## src/rtl/f_pc_unit.sv

```systemverilog
// Fetch-stage program counter: holds the fetch PC and picks the next one with fixed priority
// (exception, eret, stall, redirect, sequential). A redirect that lands during a stall is parked
// until the stall releases. Fetch address errors are flagged against an instruction-memory window.
module f_pc_unit #(
  parameter int unsigned       ADDR_W      = 32,
  parameter logic [ADDR_W-1:0] RESET_VEC   = 32'h0000_3000,
  parameter logic [ADDR_W-1:0] EXC_VEC     = 32'h0000_4180,
  parameter logic [ADDR_W-1:0] IM_LO       = 32'h0000_3000,
  parameter logic [ADDR_W-1:0] IM_HI       = 32'h0000_6FFF,
  parameter bit                ERET_BYPASS = 1'b1
) (
  input  logic              clk,
  input  logic              reset,
  input  logic              stall,
  input  logic              redir_valid,
  input  logic [ADDR_W-1:0] redir_target,
  input  logic              req,
  input  logic              eret,
  input  logic [ADDR_W-1:0] epc,
  output logic [ADDR_W-1:0] pc,
  output logic              exc_adel,
  output logic              redir_pending
);

  localparam logic [ADDR_W-1:0] PcStep = ADDR_W'(4);

  logic [ADDR_W-1:0] pc_q, pc_d;
  logic              pend_v_q, pend_v_d;
  logic [ADDR_W-1:0] pend_t_q, pend_t_d;

  // eret return target: with the bypass the epc instruction is already fetched this cycle,
  // so the register must move on to the one after it.
  logic [ADDR_W-1:0] eret_next;
  assign eret_next = ERET_BYPASS ? (epc + PcStep) : epc;

  // Next-state selection in fixed priority order.
  always_comb begin
    pc_d     = pc_q;
    pend_v_d = pend_v_q;
    pend_t_d = pend_t_q;
    if (req) begin
      pc_d     = EXC_VEC;
      pend_v_d = 1'b0;
    end else if (eret) begin
      pc_d     = eret_next;
      pend_v_d = 1'b0;
    end else if (stall) begin
      // Park the redirect; a later one in the same stall overwrites it.
      if (redir_valid) begin
        pend_v_d = 1'b1;
        pend_t_d = redir_target;
      end
    end else if (redir_valid) begin
      // A live redirect is younger than any parked one and wins.
      pc_d     = redir_target;
      pend_v_d = 1'b0;
    end else if (pend_v_q) begin
      pc_d     = pend_t_q;
      pend_v_d = 1'b0;
    end else begin
      pc_d     = pc_q + PcStep;
    end
  end

  // State register with synchronous reset; reset drops any parked redirect.
  always_ff @(posedge clk) begin
    if (reset) begin
      pc_q     <= RESET_VEC;
      pend_v_q <= 1'b0;
      pend_t_q <= '0;
    end else begin
      pc_q     <= pc_d;
      pend_v_q <= pend_v_d;
      pend_t_q <= pend_t_d;
    end
  end

  // Fetch address output; an exception in the same cycle suppresses the eret bypass.
  always_comb begin
    pc = pc_q;
    if (ERET_BYPASS && eret && !req) begin
      pc = epc;
    end
  end

  // Address error on whatever is presented as the fetch address; low bits are never masked.
  always_comb begin
    exc_adel = 1'b0;
    if (pc[1:0] != 2'b00) begin
      exc_adel = 1'b1;
    end
    if ((pc < IM_LO) || (pc > IM_HI)) begin
      exc_adel = 1'b1;
    end
  end

  assign redir_pending = pend_v_q;

endmodule

```

## config.mk

```make
export PLATFORM = asap7
export DESIGN_NAME = f_pc_unit
export DESIGN_NICKNAME = d
export VERILOG_FILES = /design/src/rtl/f_pc_unit.sv
export SDC_FILE = /design/constraint.sdc
export NUM_CORES = 1
export LEC_CHECK = 0
export BUFFER_PORTS_ARGS = -buffer_cell BUFx3_ASAP7_75t_R
export CAP_MARGIN = 10
export CORE_MARGIN = 1.5
export CORE_UTILIZATION = 54
export CORNER = WC
export CTS_CLUSTER_SIZE = 16
export DETAILED_ROUTE_END_ITERATION = 10
export PLACE_DENSITY = 0.89
export SKIP_LAST_GASP = 1
export SYNTH_ARGS = -nofsm -noshare
export SYNTH_HDL_FRONTEND = slang
export SYNTH_SLANG_ARGS = --single-unit
```

## constraint.sdc

```tcl
# times in ps, capacitances in fF
create_clock -name clk -period 621 [get_ports clk]
set_input_delay 0 -clock clk [delete_from_list [all_inputs] [get_ports clk]]
set_output_delay 0 -clock clk [all_outputs]
set_load 1 [all_outputs]
```

## asap7_excerpts/config.mk

```make
# Some lines of asap7/config.mk
# The design's config.mk overrides what is set with ?=.
export DONT_USE_CELLS          = *x1p*_ASAP7* *xp*_ASAP7*
export DONT_USE_CELLS          += SDF* ICG*
export IO_PLACER_H             ?= M4
export IO_PLACER_V             ?= M5
export MIN_ROUTING_LAYER       ?= M2
export MIN_CLK_ROUTING_LAYER   ?= M4
export MAX_ROUTING_LAYER       ?= M7
```

## asap7_excerpts/tech.lef

```lef
# Some lines of asap7/lef/asap7_tech_1x_201209.lef
LAYER M2
  TYPE ROUTING ;
  DIRECTION HORIZONTAL ;
  WIDTH 0.018 ;
  PITCH 0.045 0.036 ;
END M2
LAYER M3
  TYPE ROUTING ;
  DIRECTION VERTICAL ;
  PITCH 0.036 ;
  WIDTH 0.018 ;
END M3
LAYER M4
  TYPE ROUTING ;
  DIRECTION HORIZONTAL ;
  PITCH 0.048 ;
  WIDTH 0.024 ;
END M4
LAYER M5
  TYPE ROUTING ;
  DIRECTION VERTICAL ;
  PITCH 0.048 ;
  WIDTH 0.024 ;
END M5
LAYER M6
  TYPE ROUTING ;
  DIRECTION HORIZONTAL ;
  PITCH 0.064 ;
  WIDTH 0.032 ;
END M6
LAYER M7
  TYPE ROUTING ;
  DIRECTION VERTICAL ;
  PITCH 0.064 ;
  WIDTH 0.032 ;
  TYPE ROUTING ;
  DIRECTION VERTICAL ;
END M7
# Some lines of asap7/lef/asap7sc7p5t_28_R_1x_220121a.lef
SITE asap7sc7p5t
  CLASS CORE ;
  SIZE 0.054 BY 0.270 ;
END asap7sc7p5t
```

## asap7_excerpts/setRC.tcl

```tcl
# Some lines of asap7/setRC.tcl
# Resistance in kohm and capacitance in fF, per um of wire. Final timing uses extracted values instead.
set_layer_rc -layer M2 -resistance 4.62311E-02 -capacitance 1.84542E-01
set_layer_rc -layer M3 -resistance 3.63251E-02 -capacitance 1.53955E-01
set_layer_rc -layer M4 -resistance 2.03083E-02 -capacitance 1.89434E-01
set_layer_rc -layer M5 -resistance 1.93005E-02 -capacitance 1.71593E-01
set_layer_rc -layer M6 -resistance 1.18619E-02 -capacitance 1.76146E-01
set_layer_rc -layer M7 -resistance 1.25311E-02 -capacitance 1.47030E-01
set_wire_rc -signal -resistance 3.23151E-02 -capacitance 1.73323E-01
set_wire_rc -clock -resistance 5.13971E-02 -capacitance 1.44549E-01
```

## asap7_excerpts/cells.lib

```liberty
/* Parts of the Liberty data used for synthesis and timing (excerpt, values as in the source).
   Cells: for some kinds of gate, the type with the most total area after synthesis (run 1). It also
   covers part of the worst setup path after synthesis (run 1). Some of that path's arcs have their
   delay table, with only the index points near the path's slews and loads. Of an arc's conditions,
   only those that set its delay on the path are kept. All files have the units and conditions of
   the first. Other cells, attributes and tables are omitted. */
/* asap7/lib/NLDM/asap7sc7p5t_AO_RVT_SS_nldm_211120.lib.gz */
library (asap7sc7p5t_AO_RVT_SS_nldm_211120) {
  delay_model : table_lookup;
  capacitive_load_unit (1,ff);
  leakage_power_unit : "1pW";
  time_unit : "1ps";
  voltage_unit : "1V";
  nom_temperature : 100;
  nom_voltage : 0.63;
  operating_conditions (PVT_0P63V_100C) {
    process : 1;
    temperature : 100;
    voltage : 0.63;
  }
  lu_table_template (delay_template_7x7_x1) {
    variable_1 : input_net_transition;
    variable_2 : total_output_net_capacitance;
  }
  cell (AO211x2_ASAP7_75t_R) {
    area : 0.23328;
    pin (Y) {
      direction : output;
      function : "(A1 * A2) + (B) + (C)";
      timing () {
        related_pin : "B";
        timing_sense : positive_unate;
        timing_type : combinational;
        when : "(A1 * !A2 * !C)";
        cell_rise (delay_template_7x7_x1) {
          index_1 ("10, 20, 40");
          index_2 ("1.44, 2.88");
          values ( \
            "33.8056, 39.5593", \
            "37.3209, 43.0632", \
            "44.8937, 50.6137" \
          );
        }
      }
    }
    pin (A1) {
      direction : input;
      capacitance : 0.843544;
      rise_capacitance : 0.834482;
      fall_capacitance : 0.843544;
    }
    pin (A2) {
      direction : input;
      capacitance : 0.793978;
      rise_capacitance : 0.789468;
      fall_capacitance : 0.793978;
    }
    pin (B) {
      direction : input;
      capacitance : 0.768002;
      rise_capacitance : 0.759513;
      fall_capacitance : 0.768002;
    }
    pin (C) {
      direction : input;
      capacitance : 0.807729;
      rise_capacitance : 0.807729;
      fall_capacitance : 0.805662;
    }
  }
  cell (AO21x1_ASAP7_75t_R) {
    area : 0.08748;
    leakage_power () {
      value : 1595.57;
    }
    pin (Y) {
      direction : output;
      function : "(A1 * A2) + (B)";
    }
    pin (A1) {
      direction : input;
      capacitance : 0.514506;
      rise_capacitance : 0.514506;
      fall_capacitance : 0.50706;
    }
    pin (A2) {
      direction : input;
      capacitance : 0.528252;
      rise_capacitance : 0.528014;
      fall_capacitance : 0.528252;
    }
    pin (B) {
      direction : input;
      capacitance : 0.529141;
      rise_capacitance : 0.525341;
      fall_capacitance : 0.529141;
    }
  }
  cell (AOI221x1_ASAP7_75t_R) {
    area : 0.20412;
    pin (Y) {
      direction : output;
      function : "(!A1 * !B1 * !C) + (!A1 * !B2 * !C) + (!A2 * !B1 * !C) + (!A2 * !B2 * !C)";
      timing () {
        related_pin : "B2";
        timing_sense : negative_unate;
        timing_type : combinational;
        when : "(A1 * !A2 * B1 * !C)";
        cell_rise (delay_template_7x7_x1) {
          index_1 ("20, 40, 80");
          index_2 ("0.72, 1.44, 2.88");
          values ( \
            "23.5953, 30.5028, 44.1966", \
            "27.7901, 35.1495, 48.9165", \
            "33.4045, 42.3284, 57.9011" \
          );
        }
      }
    }
    pin (A1) {
      direction : input;
      capacitance : 0.820883;
      rise_capacitance : 0.808829;
      fall_capacitance : 0.820883;
    }
    pin (A2) {
      direction : input;
      capacitance : 0.775728;
      rise_capacitance : 0.771825;
      fall_capacitance : 0.775728;
    }
    pin (B1) {
      direction : input;
      capacitance : 0.822134;
      rise_capacitance : 0.813827;
      fall_capacitance : 0.822134;
    }
    pin (B2) {
      direction : input;
      capacitance : 0.782233;
      rise_capacitance : 0.77932;
      fall_capacitance : 0.782233;
    }
    pin (C) {
      direction : input;
      capacitance : 0.816621;
      rise_capacitance : 0.816621;
      fall_capacitance : 0.814927;
    }
  }
}
/* asap7/lib/NLDM/asap7sc7p5t_INVBUF_RVT_SS_nldm_220122.lib.gz */
library (asap7sc7p5t_INVBUF_RVT_SS_nldm_211120) {
  lu_table_template (delay_template_7x7_x1) {
    variable_1 : input_net_transition;
    variable_2 : total_output_net_capacitance;
  }
  cell (BUFx2_ASAP7_75t_R) {
    area : 0.0729;
    leakage_power () {
      value : 1885.9;
    }
    pin (Y) {
      direction : output;
      function : "A";
    }
    pin (A) {
      direction : input;
      capacitance : 0.5065;
      rise_capacitance : 0.5065;
      fall_capacitance : 0.506375;
    }
  }
  cell (BUFx6f_ASAP7_75t_R) {
    area : 0.1458;
    pin (Y) {
      direction : output;
      function : "A";
      timing () {
        related_pin : "A";
        timing_sense : positive_unate;
        timing_type : combinational;
        cell_fall (delay_template_7x7_x1) {
          index_1 ("20, 40");
          index_2 ("2.88, 5.76, 11.52");
          values ( \
            "28.8082, 32.1925, 37.8381", \
            "35.6888, 39.0962, 44.7122" \
          );
        }
      }
    }
    pin (A) {
      direction : input;
      capacitance : 1.11924;
      rise_capacitance : 1.11924;
      fall_capacitance : 1.11802;
    }
  }
}
/* asap7/lib/NLDM/asap7sc7p5t_OA_RVT_SS_nldm_211120.lib.gz */
library (asap7sc7p5t_OA_RVT_SS_nldm_211120) {
  cell (OA211x2_ASAP7_75t_R) {
    area : 0.11664;
    leakage_power () {
      value : 2244.72;
    }
    pin (Y) {
      direction : output;
      function : "(A1 * B * C) + (A2 * B * C)";
    }
    pin (A1) {
      direction : input;
      capacitance : 0.452518;
      rise_capacitance : 0.450054;
      fall_capacitance : 0.452518;
    }
    pin (A2) {
      direction : input;
      capacitance : 0.481403;
      rise_capacitance : 0.481403;
      fall_capacitance : 0.480953;
    }
    pin (B) {
      direction : input;
      capacitance : 0.364942;
      rise_capacitance : 0.364942;
      fall_capacitance : 0.359935;
    }
    pin (C) {
      direction : input;
      capacitance : 0.375156;
      rise_capacitance : 0.375156;
      fall_capacitance : 0.368269;
    }
  }
}
/* asap7/lib/NLDM/asap7sc7p5t_SEQ_RVT_SS_nldm_220123.lib */
library (asap7sc7p5t_SEQ_RVT_SS_nldm_220123) {
  lu_table_template (delay_template_7x7) {
    variable_1 : input_net_transition;
    variable_2 : total_output_net_capacitance;
  }
  cell (DFFHQNx1_ASAP7_75t_R) {
    area : 0.2916;
    leakage_power () {
      value : 3148.24;
    }
    pin (QN) {
      direction : output;
      function : "IQN";
      timing () {
        related_pin : "CLK";
        timing_sense : non_unate;
        timing_type : rising_edge;
        cell_fall (delay_template_7x7) {
          index_1 ("5, 10");
          index_2 ("0.72, 1.44, 2.88");
          values ( \
            "68.9433, 77.2515, 90.3294", \
            "70.7562, 79.0601, 92.1511" \
          );
        }
      }
    }
    pin (CLK) {
      direction : input;
      capacitance : 0.446638;
      rise_capacitance : 0.446567;
      fall_capacitance : 0.446638;
    }
    pin (D) {
      direction : input;
      capacitance : 0.524726;
      rise_capacitance : 0.524726;
      fall_capacitance : 0.518657;
    }
    ff (IQN,IQNN) {
      clocked_on : "CLK";
      next_state : "!D";
    }
  }
}
/* asap7/lib/NLDM/asap7sc7p5t_SIMPLE_RVT_SS_nldm_211120.lib.gz */
library (asap7sc7p5t_SIMPLE_RVT_SS_nldm_211120) {
  lu_table_template (delay_template_7x7_x1) {
    variable_1 : input_net_transition;
    variable_2 : total_output_net_capacitance;
  }
  cell (OR3x2_ASAP7_75t_R) {
    area : 0.10206;
    pin (Y) {
      direction : output;
      function : "(A) + (B) + (C)";
      timing () {
        related_pin : "C";
        timing_sense : positive_unate;
        timing_type : combinational;
        cell_fall (delay_template_7x7_x1) {
          index_1 ("40, 80, 160");
          index_2 ("2.88, 5.76, 11.52");
          values ( \
            "67.4627, 77.6124, 94.3507", \
            "74.1818, 84.3856, 101.16", \
            "84.1184, 94.793, 112.025" \
          );
        }
      }
    }
    pin (A) {
      direction : input;
      capacitance : 0.54974;
      rise_capacitance : 0.54974;
      fall_capacitance : 0.548778;
    }
    pin (B) {
      direction : input;
      capacitance : 0.50876;
      rise_capacitance : 0.501622;
      fall_capacitance : 0.50876;
    }
    pin (C) {
      direction : input;
      capacitance : 0.538296;
      rise_capacitance : 0.529822;
      fall_capacitance : 0.538296;
    }
  }
  cell (OR5x1_ASAP7_75t_R) {
    area : 0.11664;
    pin (Y) {
      direction : output;
      function : "(A) + (B) + (C) + (D) + (E)";
      timing () {
        related_pin : "E";
        timing_sense : positive_unate;
        timing_type : combinational;
        cell_fall (delay_template_7x7_x1) {
          index_1 ("5, 10, 20, 40");
          index_2 ("0.72, 1.44, 2.88");
          values ( \
            "70.6392, 77.7301, 88.9244", \
            "71.802, 78.8959, 90.0949", \
            "73.7134, 80.7947, 91.9709", \
            "76.7967, 83.8743, 95.0801" \
          );
        }
      }
    }
    pin (A) {
      direction : input;
      capacitance : 0.483058;
      rise_capacitance : 0.483058;
      fall_capacitance : 0.480976;
    }
    pin (B) {
      direction : input;
      capacitance : 0.434739;
      rise_capacitance : 0.428503;
      fall_capacitance : 0.434739;
    }
    pin (C) {
      direction : input;
      capacitance : 0.433194;
      rise_capacitance : 0.425076;
      fall_capacitance : 0.433194;
    }
    pin (D) {
      direction : input;
      capacitance : 0.434474;
      rise_capacitance : 0.424912;
      fall_capacitance : 0.434474;
    }
    pin (E) {
      direction : input;
      capacitance : 0.47167;
      rise_capacitance : 0.461119;
      fall_capacitance : 0.47167;
    }
  }
}
```

Use of the excerpt's cells after synthesis (run 1) --
Instances and area:
- DFFHQNx1 | number 65, area 18.954 sq um
- AO21x1 | number 75, area 6.561 sq um
- BUFx2 | number 88, area 6.415 sq um
- OA211x2 | number 55, area 6.415 sq um
- AOI221x1 | number 7, area 1.429 sq um
- BUFx6f | number 7, area 1.021 sq um
- OR5x1 | number 8, area 0.933 sq um
- AO211x2 | number 2, area 0.467 sq um
- OR3x2 | number 1, area 0.102 sq um
- other types (33) | number 383, area 40.226 sq um
- all cells | number 691, area 82.523 sq um

Cell delays on the worst setup path before layout (run 1) --
OpenSTA, ideal clock, no wires.
Start of the path: path kind register to register, launch clock arrival 0.0 ps
Arc by arc:
- DFFHQNx1 | arc CLK->QN, edge in and out rise->fall, input slew 0.0 ps, fanout 1, output load 1.12 fF, cell delay 71.7 ps, arrival at the output 71.7 ps
- BUFx6f | arc A->Y, edge in and out fall->fall, input slew 35.8 ps, fanout 6, output load 4.83 fF, cell delay 36.6 ps, arrival at the output 108.3 ps
- OR5x1 | arc E->Y, edge in and out fall->fall, input slew 16.0 ps, fanout 4, output load 2.69 fF, cell delay 89.7 ps, arrival at the output 198.0 ps
- OR3x2 | arc C->Y, edge in and out fall->fall, input slew 47.2 ps, fanout 6, output load 4.19 fF, cell delay 73.3 ps, arrival at the output 271.3 ps
- BUFx6f | arc A->Y, edge in and out fall->fall, input slew 37.4 ps, fanout 10, output load 8.07 fF, cell delay 40.5 ps, arrival at the output 311.8 ps
- OR5x1 | arc E->Y, edge in and out fall->fall, input slew 21.2 ps, fanout 1, output load 0.78 fF, cell delay 74.5 ps, arrival at the output 386.3 ps
- AOI221x1 | arc B2->Y, edge in and out fall->rise, input slew 26.9 ps, fanout 1, output load 0.76 fF, cell delay 25.4 ps, arrival at the output 411.7 ps
- AO211x2 | arc B->Y, edge in and out rise->rise, input slew 34.0 ps, fanout 1, output load 0.52 fF, cell delay 39.0 ps, arrival at the output 450.7 ps
At the end point: arrival 450.7 ps, required time 592.3 ps, slack 141.7 ps

==> summary.txt, run 1 <==
Hold path
  – Hold_sp: redir_valid
  – HP Class: in -> reg
  – Hold EP: pc_q[17]
  – Hold Path Cell Cnt: 4

Worst setup path
  – Critical Path RT: 621 ps
  – Startpoint types: flip-flop
  – R2r worst-path depth: 5
  – Reg2Reg Setup Slack: 116 ps
  – Reg-to-Reg Start: pc_q[11]
  – Maximum fanout along the worst path: 6
  – Reg2Reg Capture Point: pc_q[30]
  – Crit Path Class: reg -> out
  – Arr. time, crit path: 529 ps
  – CP Capture Type: output port

Placed design
  – Worst slack, placed: 127 ps
  – Port buffer count: 103
  – DP Wirelength: 1620 um
  – Placed cells: 790
  – GPL Wtd Cong: 0.618

Timing
  – Fmax: 1890 MHz
  – Final period util: 85.2%
  – Relative slew margins: 17.1%
  – Tmin final: 529 ps
  – Max-slew violation count: 0
  – Endpoints failing hold: 0
  – Worst Tran Pin Value: 265 ps
  – TNS Setup: 0 ps
  – RSZ-0062 raised after global routing: false
  – Final setup margin: 91.6 ps
  – Final Skew: 6.48 ps
  – Final Setup Violations: 0

Clocking
  – Reg clk slew, reported paths: 33 ps
  – # H-tree levels: 3
  – Clock Latency Late Sink: 92 ps
  – CTS sink cnt: 65
  – Clock buffer depth: 2
  – CTS buffer count: 9
  – Root buffer cell: BUFx4
  – CTS tree: built

Yosys
  – Synthesized area: 82.5 sq um
  – Yosys reg bits: 65
  – Top_reg_cell synth: DFFHQNx1
  – Mean post-synth cell area: 0.119 sq um
  – Post-synthesis sequential area ratio: 23.0%
  – Net Count, Synth: 761
  – Async SR Flop Fraction: 0%
  – Post-Syn Instances: 691
  – Synth unique cells: 42
  – YS warnings: 1

Layout
  – Layout cell share with drive strength beyond 1: 45.7%
  – Post-route insts no fill: 910
  – Most frequent cells in the layout: 115 x BUFx2, 103 x BUFx3, 75 x AO21x1
  – Antenna fix cells: 0
  – Nets@finish: 886
  – Area Overhead vs Synth: 16.0%
  – Most common cell after layout, fill and taps aside: BUFx2

Detailed routing
  – Initial DRC Count: 299
  – Wire per inst: 2.46 um
  – DRC: 0
  – Final WL: 2240 um
  – Routed vias: 7518
  – Detailed Routing Iterations Pass 1: 4
  – Post-DRT Antenna Nets: 0
  – Vias/cell: 8.26

Die
  – DIE HEIGHT: 15.4 um
  – I/O pin total: 104
  – Initial cell density of the core: 55.2%
  – Die area: 236 sq um
  – Die X: 15.4 um
  – Core ar.: 150 sq um
  – Row Count: 45

Power
  – Leakage power: 1.11 uW
  – Maximum VDD drop: 987 uV
  – Pwr Density: 2630 nW/um^2

Global route
  – Pin count of the biggest net entering global routing: 46
  – GRT Total Usage: 11.3%
  – First-pass GRT wire length: 3390 um
  – Total grt overflow: 0
  – Vias in the first global route: 6671

Outcome
  – Status: completed

Job
  – Maxcap violations: 0
## sequential cells by signal (all words and copies together) (netlist names)
register and count:
pend_t_q 32, pc_q 32, redir_pending 1
## logic make-up after synthesis
logic type,share of synthesized area [%]
AOI/OAI and AO/OA,35.5
and+or+nand+nor,22.5
buffers and inverters,13.2
DFF,23.0
xor gates and xnor gates,5.85
## what timing repair did
action,CTS,global route
hold endpoints to repair,57,4
setup buffers,0,0
resized for setup,0,0
hold buffers,101,4
## worst max-delay path, cell delays in order (launching register included)
cell and delay, ps:
DFFHQNx1 85, BUFx2 53, AND4x1 57, OAI21x1 19, AO22x1 47, OR5x1 71, OR5x1 74, BUFx3 32
## cells in the mapped netlist (2+ instances only)
cell type  instances  share of area [%]
AO21x1            75                8.0
OR4x1             15                1.9
AOI21x1           19                2.7
AND2x2            14                1.5
AND4x1            19                2.3
OA31x2             6                1.6
OA21x2            14                1.7
AND5x1             8                1.1
BUFx6f             7                1.2
OR2x2              6               0.64
XOR2x2            10                1.9
BUFx2             88                7.8
NOR2x1            28                3.0
AO32x1             4               0.57
AO221x1           29                5.1
NAND3x1            4               0.78
AOI221x1           7                1.7
BUFx5              2               0.28
INVx1             53                2.8
OR4x2              2               0.28
OAI21x1           17                2.4
BUFx3              5               0.53
AND3x1            32                3.4
AO22x1             2               0.32
XNOR2x2           19                3.7
OR2x4              2               0.28
NOR3x1             2               0.39
AO211x2            2               0.57
OR5x1              8                1.1
BUFx4f             2               0.28
AO31x2             8                2.3
NAND2x1           33                3.5
DFFHQNx1          65                 23
OR3x1             21                2.2
OA211x2           55                7.8
AOI22x1            2               0.35
## report_power, final
group	total, uW	internal [uW]	switching [uW]
logic	79.2	42.4	35.9
registers	108	103	5.34
clock network	63.8	29.4	34.4
total	251	175	75.6
## cell type report
type | instances | area (sq um)
flip-flops and latches | 65 | 19.0
fillers | 711 | 53.9
clock buffers | 13 | 1.34
well taps | 90 | 2.62
inverters | 54 | 2.38
clock inverters | 2 | 0.146
multi-input cells | 467 | 52.7
repair buffers | 219 | 17.6
## how the worst max path moves through the flow
stage / startpoint / to / slack [ps]
after detailed placement: pc_q[11] / pc_q[18] / 127
after CTS: pc_q[28] / exc_adel / 97
after global routing: pc_q[28] / exc_adel / 76
final: pc_q[21] / exc_adel / 92
after floorplan: pc_q[11] / pc_q[18] / 142
after global placement: pc_q[11] / pc_q[30] / 134
## metal layers
| layer | track usage [%] | wire length [um] |
|---|---|---|
| M4 | 3.75 | 389 |
| M3 | 22.2 | 1050 |
| M6 | 0 | 0 |
| M7 | 0 | 0 |
| M5 | 2.23 | 52 |
| M2 | 26.4 | 752 |
## through the flow
step	utilization, %	total power [uW]	hold WS, ps	cell area [sq um]
2_1_floorplan	-	163	25.3	82.5
3_3_place_gp	57.9	180	36.0	86.6
3_5_place_dp	57.9	181	38.1	86.6
4_1_cts	63.8	250	1.38	95.4
5_1_grt	64.0	257	1.69	95.7
6_report	64.0	251	1.87	95.7
Note: power is estimated with default switching activity, not from simulation.
==> run 2, diff against run 1 <==
Settings changed: CELL_PAD_IN_SITES_DETAIL_PLACEMENT from default to 0, CELL_PAD_IN_SITES_GLOBAL_PLACEMENT from default to 2, CORE_UTILIZATION 54 to 37, PLACE_DENSITY 0.89 to 0.94.
==> summary.txt, run 2 (synthesized netlist as in run 1, its figures left out) <==
Placed design
  – GPL Wtd Cong: 0.551
  – Port buffer count: 103
  – DP Wirelength: 1760 um

Timing
  – TNS Setup: 0 ps
  – RSZ-0062 raised after global routing: false
  – Relative slew margins: 14.5%
  – Final Skew: 5.08 ps
  – Hold WS: 2.87 ps
  – Fmax: 1890 MHz
  – Endpoints failing hold: 0
  – Final Setup Violations: 0
  – Worst Tran Pin Value: 274 ps
  – Max-slew violation count: 0
  – Final period util: 85.2%
  – Tmin final: 529 ps

Worst setup path
  – Critical Path RT: 621 ps
  – Maximum fanout along the worst path: 7
  – CP cell instances: AND4x1, OAI21x1, AO22x1, OR5x1, OR5x1, BUFx3
  – Slowest Stage Delay on Critical Path: 129 ps
  – Reg-to-Reg Start: pc_q[11]
  – Startpoint types: flip-flop
  – Arr. time, crit path: 529 ps
  – CP Capture Type: output port
  – CP max stage cell: DFFHQNx1
  – Crit Path Class: reg -> out
  – Setup crit start: pc_q[28]
  – Most used cell along the critical path: OR5x1

Detailed routing
  – Detailed Routing Iterations Pass 1: 4
  – Post-DRT Antenna Nets: 0
  – Final WL: 2330 um
  – Wire per inst: 2.52 um
  – Initial DRC Count: 249
  – Vias/cell: 7.97
  – Routed vias: 7379
  – DRC: 0

Clocking
  – CTS resizes: 0
  – Reg clk slew, reported paths: 31 ps
  – Clock buffer depth: 2
  – Root buffer cell: BUFx4
  – CTS sink cnt: 65
  – CTS tree: built
  – # H-tree levels: 3
  – CTS buffer count: 9
  – Clock Latency Late Sink: 91 ps

Layout
  – # fillers: 1106
  – Reg area: 19.0 sq um
  – Nets@finish: 886
  – Layout cell share with drive strength beyond 1: 45.6%
  – Layout Utilization: 44.2%
  – Most common cell after layout, fill and taps aside: BUFx2
  – Most frequent cells in the layout: 115 x BUFx2, 105 x BUFx3, 75 x AO21x1
  – Multi-input gate area: 52.7 sq um
  – Antenna fix cells: 0
  – Area Overhead vs Synth: 16.3%

Hold path
  – Hold_sp: redir_target[5]
  – HP Class: in -> reg

Global route
  – Vias in the first global route: 6525
  – Gr busiest metal: M2
  – M3 Usage GRT: 15.0%
  – First-pass GRT wire length: 3510 um
  – M4 usage: 2.66%
  – Total grt overflow: 0
  – GRT Total Usage: 8.42%
  – M2 Resource Use GR: 21.7%
  – Pin count of the biggest net entering global routing: 42

Power
  – Clk pwr share: 24.6%
  – Maximum VDD drop: 871 uV
  – Logic pwr share: 31.8%
  – Internal: 174 uW
  – Net Sw Frac: 29.7%
  – Seq pwr share: 43.7%
  – Net Switching: 73.9 uW
  – Pwr Density: 2590 nW/um^2
  – Leakage power: 1.10 uW

Die
  – Core ar.: 217 sq um
  – DIE HEIGHT: 17.9 um
  – Row Count: 54
  – Die area: 322 sq um
  – I/O pin total: 104
  – Initial cell density of the core: 38.0%
  – Die X: 17.9 um

Job
  – Maxcap violations: 0

Outcome
  – Status: completed
-- run 2: path summary, 6_finish.rpt --
kind	cells after the start	to	slack (ps)
worst max-delay path	6	exc_adel	92
worst min-delay path	5	pc_q[5]	3
worst max register to register	5	pc_q[30]	114
worst min register to register	1	pc_q[7]	116
-- run 2: final cells by class --
| cell class | instances | share of cell area [%] |
|---|---|---|
| sequential | 65 | 19.7 |
| timing repair buffer | 219 | 18.2 |
| tap | 108 | 3.28 |
| inverter | 54 | 2.48 |
| multi-input combinational | 467 | 54.9 |
| clock buffer | 13 | 1.40 |
-- run 2: critical path: cells and delay by family, from the launching register on --
kind / cells / cell delay, ps
compound gates: 2 / 65
simple gates: 3 / 212
buf+inv: 1 / 32
flops: 1 / 129
-- run 2: timing repair --
item,4_1_cts,5_1_grt
hold buffers,102,1
setup buffers,0,0
endpoints found under the hold margin,60,1
-- run 2: stage by stage --
step | std cells | area, sq um | power, uW | setup slack, ps
after floorplan | 691 | 82.5 | 163 | 142
after global placement | 810 | 87.1 | 181 | 131
after detailed placement | 810 | 87.1 | 182 | 123
after CTS | 925 | 95.9 | 248 | 92.6
after global routing | 926 | 96.0 | 256 | 74.0
final | 926 | 96.0 | 249 | 92.0
-- run 2: power groups by stage --
stage / Combinational (uW) / Sequential [uW] / Clock, uW
2_1_floorplan: 53.3 / 110 / 0
3_3_place_gp: 69.2 / 112 / 0
3_5_place_dp: 69.6 / 112 / 0
4_1_cts: 78.6 / 108 / 61.4
5_1_grt: 82.4 / 109 / 64.8
6_report: 79.0 / 109 / 61.1
-- run 2: per-layer routing --
metal  vias up  part of all wire [%]  routed length [um]
M7           -                     0                   0
M6           0                     0                   0
M5           0                   2.1                  50
M4          51                    13                 307
M3         610                    44                1020
M2        3976                    41                 959
M1        2742                     -                   -
==> run 3, diff against run 2 <==
Settings changed: BUFFER_PORTS_ARGS -buffer_cell BUFx3_ASAP7_75t_R to -buffer_cell BUFx2_ASAP7_75t_R.
==> summary.txt, run 3 (synthesized netlist as in run 1, its figures left out) <==
Global route
  – Pin count of the biggest net entering global routing: 62
  – M2 Resource Use GR: 22.4%
  – Vias in the first global route: 6222
  – M3 Usage GRT: 14.4%
  – Gr busiest metal: M2
  – Total grt overflow: 0
  – First-pass GRT wire length: 3460 um
  – GRT Total Usage: 8.41%
  – M4 usage: 3.08%

Clocking
  – CTS sink cnt: 65
  – CTS buffer count: 9
  – Reg clk slew, reported paths: 31 ps
  – CTS resizes: 0
  – # H-tree levels: 3
  – Root buffer cell: BUFx4
  – Clock Latency Late Sink: 95 ps
  – Clock buffer depth: 2
  – Post-CTS Hold Fix Bufs: 101
  – CTS tree: built
  – Post-CTS setup buffer count: 0

Die
  – Initial cell density of the core: 38.0%
  – Core ar.: 217 sq um
  – DIE HEIGHT: 17.9 um
  – Die area: 322 sq um
  – Row Count: 54
  – I/O pin total: 104
  – Die X: 17.9 um

Timing
  – Max-slew violation count: 0
  – Worst Tran Pin Value: 281 ps
  – Relative slew margins: 12.2%
  – Final Skew: 7.03 ps
  – Endpoints failing hold: 0
  – TNS Setup: 0 ps
  – RSZ-0062 raised after global routing: false
  – Final setup margin: 91.5 ps
  – Final period util: 85.3%
  – Fmax: 1890 MHz
  – Tmin final: 530 ps
  – Final Setup Violations: 0
  – Hold WS: 5.08 ps

Detailed routing
  – Final WL: 2340 um
  – Post-DRT Antenna Nets: 0
  – Detailed Routing Iterations Pass 1: 4
  – DR WL M3: 987 um
  – Wire per inst: 2.52 um
  – Initial DRC Count: 296
  – DRC: 0
  – Routed vias: 7320
  – Wl on M2: 1000 um
  – M4 WL: 311 um
  – Vias/cell: 7.89

Worst setup path
  – Startpoint types: flip-flop
  – Most used cell along the critical path: OR5x1
  – Reg2Reg Setup Slack: 119 ps
  – Crit Path Class: reg -> out
  – Slowest Stage Delay on Critical Path: 126 ps
  – Crit path to: exc_adel
  – Setup crit start: pc_q[28]
  – R2r worst-path depth: 5
  – Maximum fanout along the worst path: 7
  – CP max stage cell: DFFHQNx1
  – Arr. time, crit path: 530 ps
  – Reg-to-Reg Start: pc_q[11]
  – Reg2Reg Capture Point: pc_q[30]
  – CP Capture Type: output port
  – CP cell instances: AND4x1, OAI21x1, AO22x1, OR5x1, OR5x1, BUFx2
  – Critical Path RT: 621 ps

Power
  – Seq pwr share: 39.9%
  – Leakage power: 1.07 uW
  – Clk pwr share: 32.5%
  – Logic pwr share: 27.6%
  – Internal: 193 uW
  – Pwr Density: 2850 nW/um^2
  – Maximum VDD drop: 1260 uV
  – Net Switching: 78.3 uW
  – Net Sw Frac: 28.8%

Layout
  – Most frequent cells in the layout: 214 x BUFx2, 75 x AO21x1, 65 x DFFHQNx1
  – Nets@finish: 885
  – Area Overhead vs Synth: 15.6%
  – Layout cell share with drive strength beyond 1: 45.7%
  – # fillers: 1128
  – Most common cell after layout, fill and taps aside: BUFx2
  – Antenna fix cells: 0

Placed design
  – DP Wirelength: 1700 um
  – GPL Wtd Cong: 0.563
  – Port buffer count: 103
  – Worst slack, placed: 129 ps

Hold path
  – HP Class: in -> reg

Job
  – Maxcap violations: 0

Outcome
  – Status: completed
-- run 3: changes by cell type in the layout (fill, tap and decap cells not counted) --
cell,delta
BUFx10,+2
BUFx2,+99
BUFx24,+1
BUFx3,-102
BUFx6f,+1
INVx5,+1
-- run 3: worst max-delay path, delay by kind of cell (launching register included) --
family / cells / cell delay (ps)
DFF: 1 / 126
buffers and inverters: 1 / 33
and+or+nand+nor: 3 / 211
AOI/OAI and AO/OA: 2 / 64
-- run 3: how the worst min path moves through the flow --
stage | from | end | slack (ps) | cells after the start
floorplan | epc[0] | pc[0] | 25 | 1
global placement | reset | pc_q[8] | 50 | 2
detailed placement | reset | pc_q[8] | 49 | 2
CTS | epc[21] | pc_q[21] | 0.7 | 4
global route | redir_target[11] | pend_t_q[11] | 0.2 | 4
finish | epc[22] | pc_q[22] | 5 | 3
-- run 3: cell type report --
cell class	count	area, sq um	share of cell area [%]
Timing Repair Buffer	218	16.0	16.8
Multi-Input combinational cell	467	52.7	55.2
Tap cell	108	3.15	3.30
Inverter	54	2.38	2.49
Sequential cell	65	19.0	19.9
Clock inverter	1	0.102	0.107
Clock buffer	15	2.11	2.22
-- run 3: routing by layer --
layer  part of all wire [%]  vias to the layer above
M7                        0                        -
M6                        0                        0
M5                      1.8                        0
M4                       13                       42
M3                       42                      522
M2                       43                     4012
M1                        -                     2744
-- run 3: power groups by stage --
| stage | sequential, uW | clock (uW) | combinational, uW |
|---|---|---|---|
| 2_1_floorplan | 110 | 0 | 53.3 |
| 3_3_place_gp | 112 | 0 | 66.1 |
| 3_5_place_dp | 112 | 0 | 66.0 |
| 4_1_cts | 108 | 88.6 | 74.7 |
| 5_1_grt | 109 | 92.0 | 78.6 |
| 6_report | 109 | 88.6 | 75.1 |
-- run 3: per-stage QoR --
step / utilization [%] / power, uW / cells / instance area [sq um]
after floorplan: - / 163 / 691 / 82.5
after global placement: 39.4 / 178 / 807 / 85.5
after detailed placement: 39.4 / 178 / 807 / 85.5
after CTS: 43.8 / 272 / 924 / 95.1
after global routing: 43.9 / 279 / 928 / 95.4
final: 43.9 / 272 / 928 / 95.4
